### src/rtl/forward_tracker.sv
// Tracks register tags through EX and the post-EX stages. Generates operand
// forward selects for the EX instruction and the load-use stall for ID.
module forward_tracker #(
    parameter int NUM_SRC = 2,
    parameter int DEPTH   = 2,
    parameter int AW      = 5,
    parameter int SW      = $clog2(DEPTH + 1)
) (
    input  logic                  clk_i,
    input  logic                  rst_i,
    input  logic                  id_valid_i,
    input  logic [NUM_SRC*AW-1:0] id_src_i,
    input  logic [AW-1:0]         id_rd_i,
    input  logic                  id_regwrite_i,
    input  logic                  id_memread_i,
    input  logic                  flush_i,
    output logic                  stall_o,
    output logic [NUM_SRC*SW-1:0] fwd_sel_o,
    output logic [NUM_SRC*AW-1:0] ex_src_o,
    output logic [15:0]           stall_cnt_o
);

    logic                  exValid;
    logic                  exRegwrite;
    logic                  exMemread;
    logic [AW-1:0]         exRd;
    logic [NUM_SRC*AW-1:0] exSrc;

    // Post-EX stages only need what forwarding consumes: validity, write enable, rd.
    logic [DEPTH:1]        stValid;
    logic [DEPTH:1]        stRegwrite;
    logic [AW-1:0]         stRd [1:DEPTH];

    logic [15:0]           stallCnt;
    logic                  srcHit;

    always_comb begin
        srcHit = 1'b0;
        for (int j = 0; j < NUM_SRC; j++) begin
            if (id_src_i[j*AW +: AW] != '0 && id_src_i[j*AW +: AW] == exRd)
                srcHit = 1'b1;
        end
        stall_o = id_valid_i & exValid & exMemread & exRegwrite & (exRd != '0) & srcHit;
    end

    // Scan oldest to youngest so the youngest matching producer overrides.
    always_comb begin
        fwd_sel_o = '0;
        for (int j = 0; j < NUM_SRC; j++) begin
            for (int k = DEPTH; k >= 1; k--) begin
                if (stValid[k] && stRegwrite[k] && stRd[k] != '0 &&
                    stRd[k] == exSrc[j*AW +: AW])
                    fwd_sel_o[j*SW +: SW] = SW'(k);
            end
        end
    end

    always_ff @(posedge clk_i or negedge rst_i) begin
        if (!rst_i) begin
            exValid    <= 1'b0;
            exRegwrite <= 1'b0;
            exMemread  <= 1'b0;
            exRd       <= '0;
            exSrc      <= '0;
            stValid    <= '0;
            stRegwrite <= '0;
            for (int k = 1; k <= DEPTH; k++)
                stRd[k] <= '0;
            stallCnt   <= '0;
        end else begin
            if (flush_i || stall_o) begin
                exValid    <= 1'b0;
                exRegwrite <= 1'b0;
                exMemread  <= 1'b0;
                exRd       <= '0;
                exSrc      <= '0;
            end else begin
                exValid    <= id_valid_i;
                exRegwrite <= id_regwrite_i;
                exMemread  <= id_memread_i;
                exRd       <= id_rd_i;
                exSrc      <= id_src_i;
            end

            stValid[1]    <= exValid;
            stRegwrite[1] <= exRegwrite;
            stRd[1]       <= exRd;
            for (int k = 2; k <= DEPTH; k++) begin
                stValid[k]    <= stValid[k-1];
                stRegwrite[k] <= stRegwrite[k-1];
                stRd[k]       <= stRd[k-1];
            end

            if (stall_o && !flush_i && stallCnt != 16'hFFFF)
                stallCnt <= stallCnt + 16'd1;
        end
    end

    assign ex_src_o    = exSrc;
    assign stall_cnt_o = stallCnt;

endmodule

### config.mk
export PLATFORM = ihp-sg13g2
export DESIGN_NAME = forward_tracker
export DESIGN_NICKNAME = d
export VERILOG_FILES = /design/src/rtl/forward_tracker.sv
export SDC_FILE = /design/constraint.sdc
export NUM_CORES = 1
export LEC_CHECK = 0
export BUFFER_PORTS_ARGS = -buffer_cell sg13g2_buf_2
export CELL_PAD_IN_SITES_DETAIL_PLACEMENT = 2
export CELL_PAD_IN_SITES_GLOBAL_PLACEMENT = 2
export CORE_UTILIZATION = 37
export DETAILED_ROUTE_END_ITERATION = 12
export PLACE_DENSITY = 0.85
export SLEW_MARGIN = 40
export SYNTH_ARGS = -nofsm -noshare
export SYNTH_HDL_FRONTEND = slang
export SYNTH_SLANG_ARGS = --single-unit
### constraint.sdc
create_clock -name clk_i -period 1.45 [get_ports clk_i]
set_clock_uncertainty 0.1 [all_clocks]
set_input_delay 0.145 -clock clk_i [delete_from_list [all_inputs] [get_ports clk_i]]
set_output_delay 0.145 -clock clk_i [all_outputs]
set_load 0.01 [all_outputs]
==> out/summary.txt <==
Die H: 140 um
first-pass GRT wire length: 15.2 mm
final setup margin: -0.0493 ns
capturing point of the worst reg2reg path: exValid
status: complete, but fails checks
pin slew with the least headroom to its limit: 0.330 ns
Finished Cell Area: 0.00550 mm2
VDD IR max: 0.00538 V
number of distinct library cells after synthesis: 25
commonest non-fill, non-tap cells in the layout: buf_2 (58), dfrbpq_1 (36), xor2_1 (34)
largest net degree at the start of global routing: 9
leakage: 349 nW
CP delay by family, top: buffers and inverters
CTS tree: built
Synth Register Bits: 48
Final min period: 1.50 ns
vias in the first global route: 2038
num rows: 27
placer congestion estimate: 0.485
period utilisation layout: 1.03
Hold Path Cell Cnt: 3
Synth warnings: 1
reg2reg path depth: 9
Slew headroom: 0.868
# DRC: 0
syn avg cell area: 19.1 um2
final wirelength: 11.3 mm
CP Cell Sequence: buf_8 -> or2_1 -> o21ai_1 -> a22oi_1 -> buf_4 -> buf_8 -> o21ai_1 -> buf_4 -> nor2_1
DR iter-0 viols: 117
Final Slew Violations: 0
DR pass1 iterations: 4
Ant. Diodes: 0
GRT Util Overall: 0.0709
Final Core Density: 0.517
CP required: 1.48 ns
unrepaired setup endpoints after global routing: yes
Max Freq: 667 MHz
fin nets: 346
Crit. End Element: flip-flop
Hold Startpoint: id_src_i[8]
Hold Crit Class: input port to flip-flop
PortBufs: 51
Setup crit start kind: flip-flop
PD cells: 477 mW/mm2
WHS: -0.00847 ns
share of layout cells above drive strength 1: 0.387
Num CTS Buffers: 9
IO Pins: 52
tap cells: 0
clock sinks: 48
R2R setup slack: -0.05 ns
Syn Nets: 234
Placed Area: 0.00464 mm2
Clock Pin Slew Worst Setup and Hold Paths: 0.05 ns
sequential share of the synthesized area: 0.578
Power Total: 0.00262 W
Vias/cell: 6.10
fillers: 650
Post-Syn Area: 0.00407 mm2
initial antenna violation count: 0
max-fanout violation count: 0
Avg WL per Cell: 35.1 um
Die X: 140 um
top cell type's share of synthesized area: 0.578
Clock Path Buffers: 2
CTS root buf: buf_4
crit path buf inv count: 4
H-tree depth: 3
cell taking the most area after synthesis: dfrbpq_1
max cap viols: 0
Syn Inst Count: 213
ranking of synthesized cells by area: dfrbpq_1 (58%), xor2_1 (12%), nor4_1 (4.3%)
critical path class: flip-flop to flip-flop
Core Area: 0.0106 mm2
final setup fails: 22
hold path endpoint: ex_src_o[8]
die area: 0.0196 mm2
CP max stage cell: dfrbpq_2
Clock Latency Late Sink: 0.24 ns
P&R area growth vs syn: 35.0%
worst r2r src: exRd[4]
hpwl dp: 6.76 mm
gr ovfl total: 0
Max FO, Critical Path: 8
Critical Path Max Stage Delay: 0.21 ns
Final Hold Viols: 1
Initial Util: 0.383
failing checks: negative hold slack, negative setup slack
vias: 1970
Arrival @ worst endpoint: 1.53 ns
commonest non-fill, non-tap cell in the layout: buf_2
Routed Antenna Nets: 0
-- layer usage --
metal	track usage	routed length, um	vias up
Metal1	-	-	975
Metal2	0.206	6830	949
Metal3	0.0918	4130	46
Metal4	0	388	0
Metal5	0	0	-
-- final cells by class --
| class | instances | area, um2 | area share |
|---|---|---|---|
| multi-input cells | 137 | 1760 | 0.320 |
| flip-flops and latches | 48 | 2370 | 0.432 |
| inverters | 22 | 120 | 0.0218 |
| repair buffers | 107 | 1110 | 0.203 |
| clock buffers | 9 | 131 | 0.0238 |
-- metrics by stage --
step | hold slack (ns) | std cells | setup TNS (ns) | setup WS (ns)
2_1_floorplan | 0.0931 | 213 | 0 | 0.200
3_3_place_gp | 0.102 | 281 | 0 | 0.0338
3_5_place_dp | 0.101 | 281 | -0.0385 | -0.0120
4_1_cts | 0.00284 | 310 | -0.0603 | -0.0264
5_1_grt | -0.0171 | 323 | -3.74 | -0.166
6_report | -0.00847 | 323 | -0.481 | -0.0493
-- worst min-delay path: cells and delay by family --
| family | cells | cell delay, ns |
|---|---|---|
| buffers and inverters | 2 | 0.11 |
| AND/OR/NAND/NOR | 1 | 0.03 |
-- Yosys cell counts --
| cell | number |
|---|---|
| nor4_2 | 3 |
| mux2_1 | 1 |
| buf_4 | 3 |
| a21o_1 | 1 |
| buf_1 | 2 |
| dfrbpq_1 | 48 |
| xnor2_1 | 8 |
| nand3_1 | 10 |
| nor3_1 | 9 |
| a22oi_1 | 1 |
| a21oi_2 | 1 |
| o21ai_1 | 4 |
| or2_1 | 4 |
| and4_1 | 1 |
| nand4_1 | 7 |
| nand2_1 | 9 |
| xor2_1 | 34 |
| buf_2 | 1 |
| inv_1 | 22 |
| and2_1 | 2 |
| nand2b_1 | 3 |
| and3_1 | 1 |
| nor4_1 | 16 |
| or4_1 | 1 |
| nor2_1 | 21 |
-- report_power, final --
part           total, W  switching [W]  internal [W]
Sequential      0.00187      0.0000337       0.00183
Combinational  0.000224       0.000112      0.000112
Clock          0.000529       0.000300      0.000229
-- registers in the layout (all words and copies together), names as in the netlist --
register,cells
exRegwrite,1
stValid,2
exRd,5
stall_cnt_o,16
ex_src_o,10
stRegwrite,2
stRd,10
exMemread,1
exValid,1
-- worst max path at each step --
stage	end	slack, ns	from	cells past startpoint
final	exValid	-0.05	exRd[4]	9
after global routing	exValid	-0.17	exRd[4]	9
after CTS	fwd_sel_o[3]	-0.03	stRd[9]	6
after detailed placement	stall_cnt_o[13]	-0.01	exRd[0]	7
after global placement	stall_cnt_o[2]	0.03	exRd[2]	6
after floorplan	stall_cnt_o[14]	0.20	stall_cnt_o[0]	5
-- repair_timing --
action                     CTS  global route
pin swaps                    2            15
setup endpoints to repair   11            38
setup buffers                4            12
hold endpoints to repair    16             3
resized for setup            7            51
gates cloned                 0             0
hold buffers                16             1
-- logic make-up after synthesis --
logic type	count (synthesis)	synth area share
AOI/OAI and AO/OA	7	0.0183
muxes	1	0.00446
buffers and inverters	28	0.0459
DFF	48	0.578
and+or+nand+nor	87	0.204
xor gates and xnor gates	42	0.150
(Power assumes the default switching activity.)
